--- config.mk ---
export PLATFORM = ihp-sg13g2
export DESIGN_NAME = perm_reorder_fifo
export DESIGN_NICKNAME = d
export VERILOG_FILES = /design/src/rtl/perm_reorder_fifo.sv
export SDC_FILE = /design/constraint.sdc
export NUM_CORES = 1
export LEC_CHECK = 0
export BUFFER_PORTS_ARGS = -buffer_cell sg13g2_buf_2
export CORE_MARGIN = 18
export CORE_UTILIZATION = 56
export DETAILED_ROUTE_END_ITERATION = 16
export GPL_TIMING_DRIVEN = 0
export PLACE_DENSITY = 0.75
export SYNTH_ARGS = -nofsm -noshare
export SYNTH_HDL_FRONTEND = slang
export SYNTH_SLANG_ARGS = --single-unit
--- constraint.sdc ---
create_clock -name clk -period 2.5 [get_ports clk]
set_input_delay 0.25 -clock clk [delete_from_list [all_inputs] [get_ports clk]]
set_output_delay 0.25 -clock clk [all_outputs]
set_load 0.005 [all_outputs]
--- src/rtl/perm_reorder_fifo.sv ---
// Column-permutation FIFO: pairs each stored permutation with the next symbol vector and restores antenna order.
// Latency 1 cycle x_valid_i -> x_valid_o; no backpressure: full drops pushes (ovf_o), empty pops apply identity (udf_o).
module perm_reorder_fifo #(
    parameter int NCOL  = 8,
    parameter int IDXW  = 3,
    parameter int SYMW  = 2,
    parameter int DEPTH = 32,
    parameter int PTRW  = 5
) (
    input  logic                 clk,
    input  logic                 rst,
    input  logic                 clr_i,
    input  logic                 bypass_i,
    input  logic [NCOL*IDXW-1:0] perm_i,
    input  logic                 perm_valid_i,
    input  logic [NCOL*SYMW-1:0] x_i,
    input  logic                 x_valid_i,
    output logic [NCOL*SYMW-1:0] x_o,
    output logic                 x_valid_o,
    output logic [PTRW:0]        level_o,
    output logic                 full_o,
    output logic                 empty_o,
    output logic                 ovf_o,
    output logic                 udf_o,
    output logic                 perm_err_o
);

    localparam int              PW      = NCOL * IDXW;
    localparam int              XW      = NCOL * SYMW;
    localparam logic [PTRW:0]   DEPTH_L = (PTRW+1)'(DEPTH);
    localparam logic [IDXW:0]   NCOL_L  = (IDXW+1)'(NCOL);

    logic [PW-1:0]   mem [DEPTH];
    logic [PTRW-1:0] wr_ptr;
    logic [PTRW-1:0] rd_ptr;
    logic [PTRW:0]   level;
    logic [PTRW:0]   level_nxt;
    logic            full_q;
    logic            empty_q;
    logic            ovf_q;
    logic            udf_q;
    logic [XW-1:0]   x_q;
    logic            xv_q;
    logic            err_q;

    logic            pop_req;
    logic            write_through;
    logic            do_pop;
    logic            do_push;
    logic            ovf_evt;
    logic            udf_evt;

    logic [PW-1:0]   ident;
    logic [PW-1:0]   sel_perm;
    logic [PW-1:0]   applied;
    logic            legal;
    logic [XW-1:0]   x_re;

    // Push/pop qualification. An empty FIFO with a simultaneous push and pop
    // forwards perm_i straight to the reorder stage without storing it.
    always_comb begin
        pop_req       = x_valid_i & ~bypass_i;
        write_through = pop_req & empty_q & perm_valid_i;
        do_pop        = pop_req & ~empty_q;
        do_push       = perm_valid_i & ~write_through & (~full_q | do_pop);
        ovf_evt       = perm_valid_i & full_q & ~do_pop;
        udf_evt       = pop_req & empty_q & ~perm_valid_i;
    end

    always_comb begin
        level_nxt = level;
        if (do_push && !do_pop) begin
            level_nxt = level + 1'b1;
        end else if (do_pop && !do_push) begin
            level_nxt = level - 1'b1;
        end
    end

    always_comb begin
        ident = '0;
        for (int k = 0; k < NCOL; k++) begin
            ident[k*IDXW +: IDXW] = IDXW'(k);
        end
    end

    always_comb begin
        sel_perm = ident;
        if (!bypass_i) begin
            if (!empty_q) begin
                sel_perm = mem[rd_ptr];
            end else if (perm_valid_i) begin
                sel_perm = perm_i;
            end
        end
    end

    // Legal means every field indexes a real column and no column is used twice.
    always_comb begin
        legal = 1'b1;
        for (int k = 0; k < NCOL; k++) begin
            if ({1'b0, sel_perm[k*IDXW +: IDXW]} >= NCOL_L) begin
                legal = 1'b0;
            end
            for (int m = k + 1; m < NCOL; m++) begin
                if (sel_perm[k*IDXW +: IDXW] == sel_perm[m*IDXW +: IDXW]) begin
                    legal = 1'b0;
                end
            end
        end
    end

    assign applied = legal ? sel_perm : ident;

    // Inverse permutation: output slot j takes the input symbol whose field names j.
    always_comb begin
        x_re = '0;
        for (int j = 0; j < NCOL; j++) begin
            for (int k = 0; k < NCOL; k++) begin
                if (applied[k*IDXW +: IDXW] == IDXW'(j)) begin
                    x_re[j*SYMW +: SYMW] = x_i[k*SYMW +: SYMW];
                end
            end
        end
    end

    always_ff @(posedge clk) begin
        if (do_push && !clr_i) begin
            mem[wr_ptr] <= perm_i;
        end
    end

    always_ff @(posedge clk or negedge rst) begin
        if (!rst) begin
            wr_ptr  <= '0;
            rd_ptr  <= '0;
            level   <= '0;
            full_q  <= 1'b0;
            empty_q <= 1'b1;
            ovf_q   <= 1'b0;
            udf_q   <= 1'b0;
        end else if (clr_i) begin
            wr_ptr  <= '0;
            rd_ptr  <= '0;
            level   <= '0;
            full_q  <= 1'b0;
            empty_q <= 1'b1;
            ovf_q   <= 1'b0;
            udf_q   <= 1'b0;
        end else begin
            if (do_push) begin
                wr_ptr <= wr_ptr + 1'b1;
            end
            if (do_pop) begin
                rd_ptr <= rd_ptr + 1'b1;
            end
            level   <= level_nxt;
            full_q  <= (level_nxt == DEPTH_L);
            empty_q <= (level_nxt == '0);
            ovf_q   <= ovf_q | ovf_evt;
            udf_q   <= udf_q | udf_evt;
        end
    end

    always_ff @(posedge clk or negedge rst) begin
        if (!rst) begin
            x_q   <= '0;
            xv_q  <= 1'b0;
            err_q <= 1'b0;
        end else if (clr_i) begin
            x_q   <= '0;
            xv_q  <= 1'b0;
            err_q <= 1'b0;
        end else begin
            xv_q  <= x_valid_i;
            err_q <= x_valid_i & ~legal;
            if (x_valid_i) begin
                x_q <= x_re;
            end
        end
    end

    assign x_o        = x_q;
    assign x_valid_o  = xv_q;
    assign level_o    = level;
    assign full_o     = full_q;
    assign empty_o    = empty_q;
    assign ovf_o      = ovf_q;
    assign udf_o      = udf_q;
    assign perm_err_o = err_q;

endmodule

# After elaboration in Yosys (flattened, before gate mapping)
# Memories as Yosys holds them, arrays and structs flattened.
# Cells that the tools add are included.
classes:
  bitwise_logic: 20
  reduce_logical: 18
  addsub: 4
  eq_ne: 85
  n_mux: 113
op_table:
  columns: ["op", "count"]
  rows:
  - ["two-way mux 2 bit", 64]
  - ["equality test 3 bit, second input constant", 32]
  - ["two-way mux 24 bit", 4]
  - ["equality test 3 bit", 28]
  - ["equality test 3 x 2 -> 1 bit, second input constant", 16]
  - ["two-way mux 1 bit", 36]
  - ["two-way mux 16 bit", 2]
  - ["equality test 3 x 1 -> 1 bit, second input constant", 8]
  - ["logical NOT 3 bit", 8]
  - ["two-way mux 5 bit", 4]
  - ["two-way mux 6 bit", 3]
  - ["adder 5 x 1 -> 5 bit, second input constant", 2]
  - ["AND 1 bit", 10]
  - ["NOT 1 bit", 7]
  - ["adder 6 x 1 -> 6 bit, second input constant", 1]
  - ["equality test 6 bit, second input constant", 1]
  - ["logical NOT 6 bit", 1]
  - ["nonzero test 2 bit", 3]
  - ["subtractor 6 x 1 -> 6 bit, second input constant", 1]
  - ["logical AND 1 bit", 3]
  - ["logical NOT 1 bit", 3]
  - ["bitwise OR 1 bit", 3]
totals:
  inputBits: 46
  ram_bits: 768
  memories: 1
  output_inout_bits: 28
  regBits: 38
  wordCells: 251
mem_list:
  columns: ["memory", "words", "width", "rd", "rd_ports_with_merged_regs", "write_ports", "line_no", "source"]
  rows:
  - ["mem", 32, 24, 1, 0, 1, "33", "logic [PW-1:0] mem [DEPTH];"]

# Depth between registers and ports, before layout
# Gate-level depths: netlist of run 1.
depth:
  depth_word: 44
  depth_mapped: 21
  mapped_depth_nobuf: 13

# Worst setup path before layout of run 1
# No wires, ideal clock.
synth_timing:
  path_kind: "reg-to-reg"
  startpoint: "register rd_ptr[2]"
  endpoint: "register x_q[5] (netlist: x_o[5])"
  stages_incl_launch_ff: 20
  arrival_time_ns: 2.308
  setup_time_ns: 0.138
  setup_slack_ns: 0.054
  path_cell_list: "dfrbpq_1 buf_8 buf_16 buf_16 buf_16 mux4_1 nand3_1 nand4_1 nor4_2 buf_8 mux2_1 nand3_1 o21ai_1 nor4_1 and4_1 buf_2 nand2_2 buf_8 a21o_1 a221oi_1"
synth_via:
  elab_chain_len: 44
  elab_cells_between_ends: 78
  classes_between: "eq/ne (36); mux (41); memory (1)"
synth_rtl:
  columns: ["item", "line_no", "source"]
  rows:
  - ["start: declaration", "35", "logic [PTRW-1:0] rd_ptr;"]
  - ["start signal: assignment", "154", "rd_ptr <= rd_ptr + 1'b1;"]
  - ["memory (32 x 24 bit) *", null, null]
  - ["two-way mux 24 bit *", "89", "if (!empty_q) begin"]
  - ["two-way mux 24 bit *", "88", "if (!bypass_i) begin"]
  - ["equality test 3 bit", "105", "if (sel_perm[k*IDXW +: IDXW] == sel_perm[m*IDXW +: IDXW]) begin"]
  - ["two-way mux 1 bit (28 in a row)", "105", null]
  - ["two-way mux 24 bit *", "112", "assign applied = legal ? sel_perm : ident;"]
  - ["equality test 3 x 2 -> 1 bit", "119", "if (applied[k*IDXW +: IDXW] == IDXW'(j)) begin"]
  - ["two-way mux 2 bit (7 in a row)", "119", null]
  - ["two-way mux 2 bit *", "119", null]
  - ["two-way mux 16 bit *", "176", "if (x_valid_i) begin"]
  - ["two-way mux 16 bit *", "169", "end else if (clr_i) begin"]
  - ["end signal: assignment", "177", "x_q <= x_re;"]
  - ["end: declaration", "42", "logic [XW-1:0] x_q;"]
# Every way passes the cells marked *; elsewhere a longest branch is shown, timed or not. The select of a mux whose other input is x is not followed.
# A chain may end at the register's enable or synchronous reset.

# Final worst setup path of run 1
layout_timing:
  startpoint: "register rd_ptr[1]"
  endpoint: "register x_q[9] (netlist: x_o[9])"
layout_via:
  elab_chain_len: 44
  elab_cells_between_ends: 78
  classes_between: "eq/ne (36); mux (41); memory (1)"
layout_rtl:
  columns: ["item", "line_no"]
  rows:
  - ["memory (32 x 24 bit) *", null]
  - ["two-way mux 24 bit *", "89"]
  - ["two-way mux 24 bit *", "88"]
  - ["equality test 3 bit", "105"]
  - ["two-way mux 1 bit (28 in a row)", "105"]
  - ["two-way mux 24 bit *", "112"]
  - ["equality test 3 bit", "119"]
  - ["two-way mux 2 bit (7 in a row)", "119"]
  - ["two-way mux 2 bit *", "119"]
  - ["two-way mux 16 bit *", "176"]
  - ["two-way mux 16 bit *", "169"]
# Marks and branches as above.

==> run summary, run 1 <==
* **overall power after layout** 33,600 uW
* **floorplan core area** 132,000 um2
* **tapcells inserted** 0
* **clock root buffer** buf_16
* **Die Span Y** 402 um
* **most common cell type on the critical path** buf_8
* **via count normalized by instance count** 7.08
* **Post-Route Skew** 0.0126 ns
* **worst slew slack as a fraction of its limit** 0.809
* **max-cap check violation count** 0
* **status** finished, violations left
* **type of the most critical hold path** in2reg
* **leakage** 3.22 uW
* **CP Capture Point** x_o[9]
* **Multi-input gate area** 31,100 um2
* **time the worst path needs with I/O delays and setup** 3.49 ns
* **share of synthesized cell area in and, or, nand and nor gates** 0.0771
* **setup repair after global routing missed its margin** true
* **setup slack of the worst register-to-register path** -0.99 ns
* **worst hold slack across all endpoints** 0.112 ns
* **start point of the critical path** rd_ptr[1]
* **number of top-level pins** 74
* **number of DRC violations after detailed-routing iteration 0** 3,518
* **Final Max Slew Viols** 0
* **compound-gate portion of the synthesized area** 0.0465
* **# H-tree levels** 4
* **number of max-fanout violations in the final report** 1
* **net total in the final layout** 4,677
* **P&R area growth vs syn** 25.7%
* **fraction of the yosys area taken by sequential cells** 0.528
* **leading cell types in the layout, fill and taps excluded** 848 x mux2_1, 804 x dfrbpq_1, 768 x tiehi
* **port buffer count** 42
* **reg-to-reg endpoint** x_o[9]
* **Hold Fails Final Rpt** 0
* **classification of the worst setup path** reg2reg
* **slack of the critical path** -0.986 ns
* **worst reg2reg path depth** 23
* **number of rows created at floorplan** 96
* **number of cells produced by synthesis** 3,333
* **worst reg2reg startpoint** rd_ptr[1]
* **cell area power density** 357 nW/um2
* **Max FO, Critical Path** 8
* **multiplexer area fraction after synthesis** 0.279
* **violated checks** fanout limit, setup timing
* **category of the worst setup path launch point** flip-flop
* **synthesized area per cell** 22.4 um2
* **Peak Freq** 0.287 GHz
* **Post-DRT Antenna Nets** 0
* **global-route usage over all layers** 0.187
* **total half-perimeter wirelength after legalization and detailed placement** 180,000 um
* **final worst path period share** 1.39
* **ant diodes** 0
* **series of cell instances along the critical path** buf_4, buf_8, buf_4, buf_8, buf_8, nor2b_1, a22oi_1, and4_1, a221oi_1, buf_2, buf_8, nand2b_1, a221oi_1, or4_1, nor4_2, and4_1, buf_8, nand2_2, buf_8, buf_16, buf_1, a21o_1, a221oi_1
* **worst voltage drop across the vdd grid** 6.95 mV
* **pre-CTS setup slack** -3.39 ns
* **slew at the pin closest to its max-slew limit** 0.478 ns
* **TritonCTS clock tree** done
* **Fillers** 5,315
* **endpoint type of the worst setup path** flip-flop
* **Min-Delay Startpoint** x_i[13]
* **summed instance area of the synthesized netlist** 74,800 um2
* **last weighted congestion value of the routability-driven placer** 0.573
* **Yosys warning total** 1
* **clock-pin slew reported for the worst setup and hold paths after clock tree synthesis** 0.03 ns
* **clock buffer depth** 3
* **share of cells above drive strength 1** 0.143
* **Die Wd** 402 um
* **clock sink total** 806
* **total clock buffers created by CTS** 118
* **WP data required** 2.73 ns
* **standard cell area after detailed placement** 82,700 um2
* **first-pass GRT wire length** 315,000 um
* **combinational family with the most area after synthesis** multiplexers
* **largest net degree at the start of global routing** 17
* **Die Outline Area** 161,000 um2
* **antenna violations before repair** 0
* **FF/Latch Area** 39,500 um2
* **DRC** 0
* **latest clock arrival within the worst-skew pair** 0.37 ns
* **sum of routed wire length over all layers** 237,000 um
* **total non-filler cell area in the finished layout** 94,000 um2
* **cell with the largest stage delay on the worst path** nor2b_1
* **effective utilization at floorplan** 0.565
* **Vias** 32,900
* **final setup violating endpoints** 35
* **xor/xnor cell area share of the yosys netlist** 0.00970
* **detail-routed net length per standard cell** 51.2 um
* **flip-flop and latch count after synthesis** 806
* **arrival time reported for the critical path endpoint** 3.71 ns
* **post-layout utilization of the core** 0.710
* **total global routing overflow** 0
* **drt pass-1 iters** 5
* **commonest non-fill, non-tap cell in the layout** mux2_1
* **number of global-route vias before repair** 31,600
* **number of unique standard cell types used by synthesis** 40
* **peak per-stage delay on the critical path** 0.36 ns
## worst max-delay path: cells and delay by family, from the launching register on
kind            cells  cell delay (ns)
simple gates        7             1.21
compound gates      5             0.85
flops               1             0.17
buf+inv            11             1.11
## area by class of cell
cell class,count,share of cell area
flip-flops and latches,806,0.420
multi-input cells,2073,0.331
repair buffers,419,0.0669
clock buffers,129,0.0622
tie cells,768,0.0593
plain buffers,394,0.0578
inverters,51,0.00328
clock inverters,1,0.0000772
## cell usage after synthesis
cell | count | area [um2]
a21o_1 | 8 | 102
a21oi_1 | 72 | 653
a21oi_2 | 1 | 14.5
a221oi_1 | 38 | 552
a22oi_1 | 62 | 673
and2_1 | 41 | 372
and3_1 | 5 | 63.5
and4_1 | 8 | 116
buf_1 | 252 | 1830
buf_16 | 6 | 272
buf_2 | 65 | 590
buf_4 | 43 | 624
buf_8 | 36 | 849
dfrbpq_1 | 806 | 39500
inv_1 | 47 | 256
inv_2 | 2 | 14.5
inv_4 | 2 | 21.8
mux2_1 | 851 | 15400
mux4_1 | 143 | 5450
nand2_1 | 222 | 1610
nand2_2 | 2 | 21.8
nand2b_1 | 58 | 526
nand3_1 | 63 | 572
nand3b_1 | 4 | 50.8
nand4_1 | 25 | 272
nor2_1 | 146 | 1060
nor2_2 | 2 | 21.8
nor2b_1 | 29 | 263
nor2b_2 | 1 | 12.7
nor3_1 | 33 | 299
nor3_2 | 1 | 16.3
nor4_1 | 19 | 207
nor4_2 | 2 | 43.5
o21ai_1 | 164 | 1490
or2_1 | 17 | 154
or3_1 | 2 | 25.4
or4_1 | 4 | 58.1
tiehi | 1 | 7.26
xnor2_1 | 39 | 566
xor2_1 | 11 | 160
## worst min path at each step
stage	endpoint	slack, ns	cells past startpoint
final	x_o[13]	0.11	3
after detailed placement	mem[17][22]	0.27	2
after global routing	x_o[13]	0.002	3
after CTS	x_o[15]	0.02	3
after global placement	mem[17][22]	0.27	2
after floorplan	mem[17][22]	0.26	2
## metrics by stage
step | cells | TNS [ns]
finish | 4641 | -15.80
global route | 4641 | -18.03
CTS | 4597 | -13.11
detailed placement | 4414 | -946.93
global placement | 4142 | -469.61
floorplan | 4100 | 0
## cell families (layout without fill, tap and decap cells)
| family | count (synthesis) | in the layout |
|---|---|---|
| other cells | 1 | 768 |
| compound gates | 345 | 345 |
| mux | 994 | 994 |
| flops | 806 | 806 |
| simple gates | 684 | 684 |
| xor+xnor | 50 | 50 |
| buf+inv | 453 | 994 |
## state kept, by name (all words and copies together) (netlist names)
name,count
ovf_o,1
perm_err_o,1
full_o,1
udf_o,1
mem,768
empty_o,1
x_valid_o,1
x_o,16
wr_ptr,5
level_o,6
rd_ptr,5
## repair_timing
action / 4_1_cts / 5_1_grt
hold buffers: 0 / 2
setup buffers: 60 / 43
setup endpoints to repair: 798 / 614
resized for setup: 613 / 137
hold endpoints to repair: 0 / 2
pin swaps: 39 / 21
## layer usage
metal   wire length [um]  part of all wire  GRT usage
Metal5              4770             0.020    0.00762
Metal4             30900              0.13     0.0511
Metal3            105000              0.44      0.305
Metal2             97200              0.41      0.396
## power breakdown
group / internal [uW] / switching (uW)
Clock: 7480 / 4040
Sequential: 18400 / 256
Combinational: 1590 / 1800
Power figures use the tool's default switching activity.
==> run 2: changes to the inputs <==
--- a/config.mk
+++ b/config.mk
@@ -12,2 +12,3 @@
 export GPL_TIMING_DRIVEN = 0
+export MAX_ROUTING_LAYER = Metal4
 export PLACE_DENSITY = 0.75
==> constraint.sdc (replaced) <==
create_clock -name clk -period 2.5 [get_ports clk]
set_input_delay 0.125 -clock clk [delete_from_list [all_inputs] [get_ports clk]]
set_output_delay 0.125 -clock clk [all_outputs]
set_load 0.005 [all_outputs]
==> run summary, run 2 (synthesis results as in run 1) <==
* **total non-filler cell area in the finished layout** 94,100 um2
* **Die Span Y** 402 um
* **register bank with the most flops** mem
* **detail-routed net length per standard cell** 51.2 um
* **clock root buffer** buf_16
* **number of global-route vias before repair** 32,100
* **port buffer count** 42
* **via count normalized by instance count** 7.18
* **reg-to-reg endpoint** x_o[9]
* **Hold Fails Final Rpt** 0
* **worst hold slack across all endpoints** 0.0838 ns
* **final worst path period share** 1.45
* **type of the most critical hold path** in2reg
* **Final Max Slew Viols** 0
* **share of cells above drive strength 1** 0.142
* **endpoint type of the worst setup path** flip-flop
* **CP Capture Point** x_o[9]
* **number of top-level pins** 74
* **flip-flop count of the largest register after layout** 768
* **clock buffer depth** 3
* **floorplan core area** 132,000 um2
* **TritonCTS clock tree** done
* **leading cell types in the layout, fill and taps excluded** 849 x mux2_1, 805 x dfrbpq_1, 768 x tiehi
* **violated checks** fanout limit, setup timing
* **clock sink total** 806
* **crit-path leading delay family** buffers and inverters
* **drt pass-1 iters** 7
* **reported net switching power** 6140 uW
* **number of DRC violations after detailed-routing iteration 0** 3,696
* **effective utilization at floorplan** 0.565
* **overall power after layout** 33,600 uW
* **sum of routed wire length over all layers** 237,000 um
* **final setup violating endpoints** 17
* **standard cell area after detailed placement** 82,700 um2
* **cell area power density** 357 nW/um2
* **total global routing overflow** 0
* **Vias** 33,300
* **proportion of power drawn by the clock network** 0.344
* **setup slack of the worst register-to-register path** -1.12 ns
* **number of max-fanout violations in the final report** 3
* **Post-Route Skew** 0.0101 ns
* **arrival time reported for the critical path endpoint** 3.84 ns
* **Post-DRT Antenna Nets** 0
* **fraction of power spent switching nets** 0.183
* **Max FO, Critical Path** 9
* **most common cell type on the critical path** buf_2
* **total half-perimeter wirelength after legalization and detailed placement** 180,000 um
* **# H-tree levels** 4
* **cell with the largest stage delay on the worst path** nand4_1
* **category of the worst setup path launch point** flip-flop
* **fraction of power consumed by sequential logic** 0.555
* **status** finished, violations left
* **WP data required** 2.72 ns
* **clock-pin slew reported for the worst setup and hold paths after clock tree synthesis** 0.03 ns
* **worst voltage drop across the vdd grid** 7.94 mV
* **Peak Freq** 0.276 GHz
* **peak per-stage delay on the critical path** 0.44 ns
* **Die Outline Area** 161,000 um2
* **net total in the final layout** 4,675
* **final cell count without fillers** 4,641
* **proportion of power drawn by combinational gates** 0.101
* **worst slew slack as a fraction of its limit** 0.792
* **number of rows created at floorplan** 96
* **Buf+Inv Stages, Crit Path** 12
* **leakage** 3.22 uW
* **Die Wd** 402 um
* **series of cell instances along the critical path** buf_2, buf_4, buf_2, buf_2, buf_2, and2_1, a22oi_1, nand4_1, buf_2, buf_1, and3_2, buf_8, mux2_1, nand3_1, o21ai_1, nor4_2, and4_1, buf_8, nand2_2, buf_8, buf_16, buf_1, a21o_1, a221oi_1
* **start point of the critical path** rd_ptr[3]
* **largest net degree at the start of global routing** 17
* **antenna violations before repair** 0
* **time the worst path needs with I/O delays and setup** 3.62 ns
* **slack of the critical path** -1.12 ns
* **last weighted congestion value of the routability-driven placer** 0.718
* **number of gates on the worst path with buffers counted** 24
* **tapcells inserted** 0
* **Placed Cells** 4,414
* **Internal Power** 27,400 uW
* **latest clock arrival within the worst-skew pair** 0.36 ns
* **total clock buffers created by CTS** 118
* **slew at the pin closest to its max-slew limit** 0.522 ns
* **classification of the worst setup path** reg2reg
* **P&R area growth vs syn** 25.8%
* **commonest non-fill, non-tap cell in the layout** mux2_1
* **worst reg2reg startpoint** rd_ptr[3]
* **max-cap check violation count** 0
* **global-route usage over all layers** 0.259
* **setup repair after global routing missed its margin** true
* **worst reg2reg path depth** 24
* **first-pass GRT wire length** 320,000 um
* **DRC** 0
## run 2: through the flow
step                      worst slack, ns  setup TNS, ns  utilization
after floorplan                    0.0535              0            -
after global placement             -0.956        -469.61        0.610
after detailed placement            -3.39        -946.93        0.625
after CTS                          -0.848         -13.11        0.702
after global routing                -1.02         -17.61        0.711
final                               -1.12         -17.11        0.711
## run 2: worst min-delay path by stage
stage	from	slack [ns]	end	cells after the start
2_1_floorplan	rst	0.22	empty_o	0
3_3_place_gp	mem[17][22]	0.27	mem[17][22]	2
3_5_place_dp	mem[17][22]	0.27	mem[17][22]	2
4_1_cts	perm_i[23]	0.008	mem[2][23]	2
5_1_grt	perm_i[1]	0.01	mem[7][1]	2
6_report	perm_i[23]	0.08	mem[1][23]	2
## run 2: layout make-up
type / count / area, um2
buffer: 394 / 5420
clock inverter: 1 / 7.26
sequential: 806 / 39500
timing repair buffer: 417 / 6360
tie: 768 / 5570
fill: 5309 / 38300
antenna: 2 / 10.9
inverter: 51 / 305
multi-input combinational: 2073 / 31100
clock buffer: 129 / 5850
## run 2: per-layer routing
layer	global-route usage	wire, um	up-vias	share of wire
Metal1	-	-	14500	-
Metal5	-	0	-	0
Metal4	0.0236	27100	0	0.11
Metal2	0.426	101000	16300	0.42
Metal3	0.314	109000	2547	0.46
## run 2: power groups by stage
stage,logic (uW),registers (uW),clock network [uW]
2_1_floorplan,1950,18700,0
5_1_grt,3550,18700,11800
3_5_place_dp,2850,18800,0
6_report,3400,18600,11500
4_1_cts,3200,18600,11400
3_3_place_gp,2680,18700,0
## run 2: repair_timing
item | 4_1_cts | 5_1_grt
setup buffers | 60 | 25
setup endpoints to repair | 798 | 614
endpoints found under the hold margin | 19 | 1
hold buffers | 17 | 1
pin swaps | 39 | 22
resized for setup | 612 | 133
==> run 3: changes to the inputs <==
CORE_ASPECT_RATIO = 0.8   (was default)
TNS_END_PERCENT = 100   (was default)
==> run summary, run 3 (synthesis results as in run 1) <==
* **number of DRC violations after detailed-routing iteration 0** 3,435
* **Die Span Y** 363 um
* **ant diodes** 0
* **total half-perimeter wirelength after legalization and detailed placement** 175,000 um
* **worst voltage drop across the vdd grid** 8.10 mV
* **Die Wd** 445 um
* **slew at the pin closest to its max-slew limit** 0.811 ns
* **Vias** 32,800
* **Internal Power** 27,500 uW
* **clock buffer depth** 3
* **DRC** 0
* **proportion of power drawn by the clock network** 0.343
* **Post-DRT Antenna Nets** 0
* **worst hold slack across all endpoints** 0.0760 ns
* **status** finished, violations left
* **flip-flop count of the largest register after layout** 768
* **TritonCTS clock tree** done
* **floorplan core area** 133,000 um2
* **commonest non-fill, non-tap cell in the layout** mux2_1
* **via count normalized by instance count** 7.01
* **fraction of power consumed by sequential logic** 0.554
* **last weighted congestion value of the routability-driven placer** 0.697
* **clock root buffer** buf_16
* **effective utilization at floorplan** 0.564
* **leading cell types in the layout, fill and taps excluded** 850 x mux2_1, 803 x dfrbpq_1, 768 x tiehi
* **Die Outline Area** 161,000 um2
* **register bank with the most flops** mem
* **global-route usage over all layers** 0.245
* **post-layout utilization of the core** 0.717
* **cell with the largest stage delay on the worst path** nand4_1
* **category of the worst setup path launch point** flip-flop
* **clock-pin slew reported for the worst setup and hold paths after clock tree synthesis** 0.03 ns
* **violated checks** fanout limit, setup timing
* **worst reg2reg path depth** 24
* **first-pass GRT wire length** 307,000 um
* **number of rows created at floorplan** 86
* **antenna violations before repair** 0
* **drt pass-1 iters** 6
* **P&R area growth vs syn** 27.2%
* **Peak Freq** 0.279 GHz
* **worst slew slack as a fraction of its limit** 0.677
* **clock sink total** 806
* **setup repair after global routing missed its margin** true
* **fraction of power spent switching nets** 0.183
* **cell area power density** 354 nW/um2
* **# H-tree levels** 4
* **share of cells above drive strength 1** 0.142
* **sum of routed wire length over all layers** 231,000 um
* **final setup violating endpoints** 197
* **total negative setup slack** -22.09 ns
* **tapcells inserted** 0
* **total global routing overflow** 0
* **overall power after layout** 33,700 uW
* **number of global-route vias before repair** 31,700
* **Post-Route Skew** 0.0175 ns
* **WP data required** 2.74 ns
* **total clock buffers created by CTS** 118
* **proportion of power drawn by combinational gates** 0.103
* **Hold Fails Final Rpt** 0
* **detail-routed net length per standard cell** 49.4 um
* **largest net degree at the start of global routing** 17
* **Metal2 layer wirelength in the final routing** 95,600 um
* **peak per-stage delay on the critical path** 0.33 ns
* **port buffer count** 42
* **Max FO, Critical Path** 8
* **depth of the worst hold-timing path** 3
* **classification of the worst setup path** reg2reg
* **pre-CTS setup slack** -3.10 ns
* **endpoint type of the worst setup path** flip-flop
* **number of top-level pins** 74
* **series of cell instances along the critical path** buf_2, buf_8, buf_8, buf_8, buf_8, buf_4, buf_8, nand2b_1, o21ai_1, a22oi_1, nand3_1, nand4_1, buf_2, buf_2, buf_4, mux2_1, and3_1, or4_1, nor4_2, nand2_2, buf_8, buf_1, a21o_1, a221oi_1
* **final worst path period share** 1.43
* **leakage** 3.21 uW
* **number of max-fanout violations in the final report** 1
* **top routing layer in use** Metal4
* **most common cell type on the critical path** buf_8
* **slack of the critical path** -1.08 ns
* **Final Max Slew Viols** 0
* **Metal4 wirelength from detailed routing** 19,600 um
* **net total in the final layout** 4,720
* **type of the most critical hold path** in2reg
* **routed length on Metal3** 116,000 um
* **time the worst path needs with I/O delays and setup** 3.58 ns
* **max-cap check violation count** 0
* **arrival time reported for the critical path endpoint** 3.82 ns
* **reported net switching power** 6160 uW
* **latest clock arrival within the worst-skew pair** 0.37 ns
run 3: changes by cell type in the layout (fill, tap and decap cells not counted), sizes merged:
cell	before	now
antennanp	2	0
buf	922	969
dlygate4sd3	18	16
run 3: timing repair:
item                       CTS  global route
setup endpoints to repair  794           625
setup buffers               68            69
pin swaps                   47            40
resized for setup          583           211
hold buffers                16             0
hold endpoints to repair    18             0
run 3: through the flow:
stage | instances | cell area (um2)
finish | 4684 | 95100
global route | 4684 | 95100
CTS | 4622 | 92800
detailed placement | 4415 | 82700
global placement | 4142 | 80800
floorplan | 4100 | 80400
run 3: final timing paths:
kind | from | to | slack (ns)
worst min-delay path | x_i[8] | x_o[8] | 0.08
max in group asynchronous | rst | full_o | 1.62
worst min register to register | mem[3][21] | mem[3][21] | 0.28
worst max register to register | rd_ptr[2] | x_o[14] | -1.08
worst max-delay path | rd_ptr[2] | x_o[14] | -1.08
min in group asynchronous | rst | x_valid_o | 0.15
run 3: per-layer routing:
layer | global-route usage | vias to the layer above
Metal1 | - | 14600
Metal2 | 0.378 | 16000
Metal3 | 0.330 | 2252
Metal4 | 0.00816 | 0
Metal5 | - | -
run 3: cell type report:
type | count | area [um2]
Inverter | 51 | 312
Timing Repair Buffer | 465 | 7220
Multi-Input combinational cell | 2073 | 31100
Sequential cell | 806 | 39500
Tie cell | 768 | 5570
Fill cell | 5237 | 37500
Clock inverter | 1 | 7.26
Buffer | 391 | 5570
Clock buffer | 129 | 5850
run 3: power groups by stage:
stage | sequential, uW | clock (uW) | combinational (uW)
finish | 18700 | 11500 | 3460
global route | 18700 | 11800 | 3590
CTS | 18600 | 11400 | 3160
detailed placement | 18800 | 0 | 2830
global placement | 18700 | 0 | 2680
floorplan | 18700 | 0 | 1950
run 3: critical path: cells and delay by family, from the launching register on:
family | cells | cell delay (ns)
buf+inv | 12 | 1.49
simple gates | 7 | 1.15
compound gates | 4 | 0.41
flops | 1 | 0.24
mux | 1 | 0.13
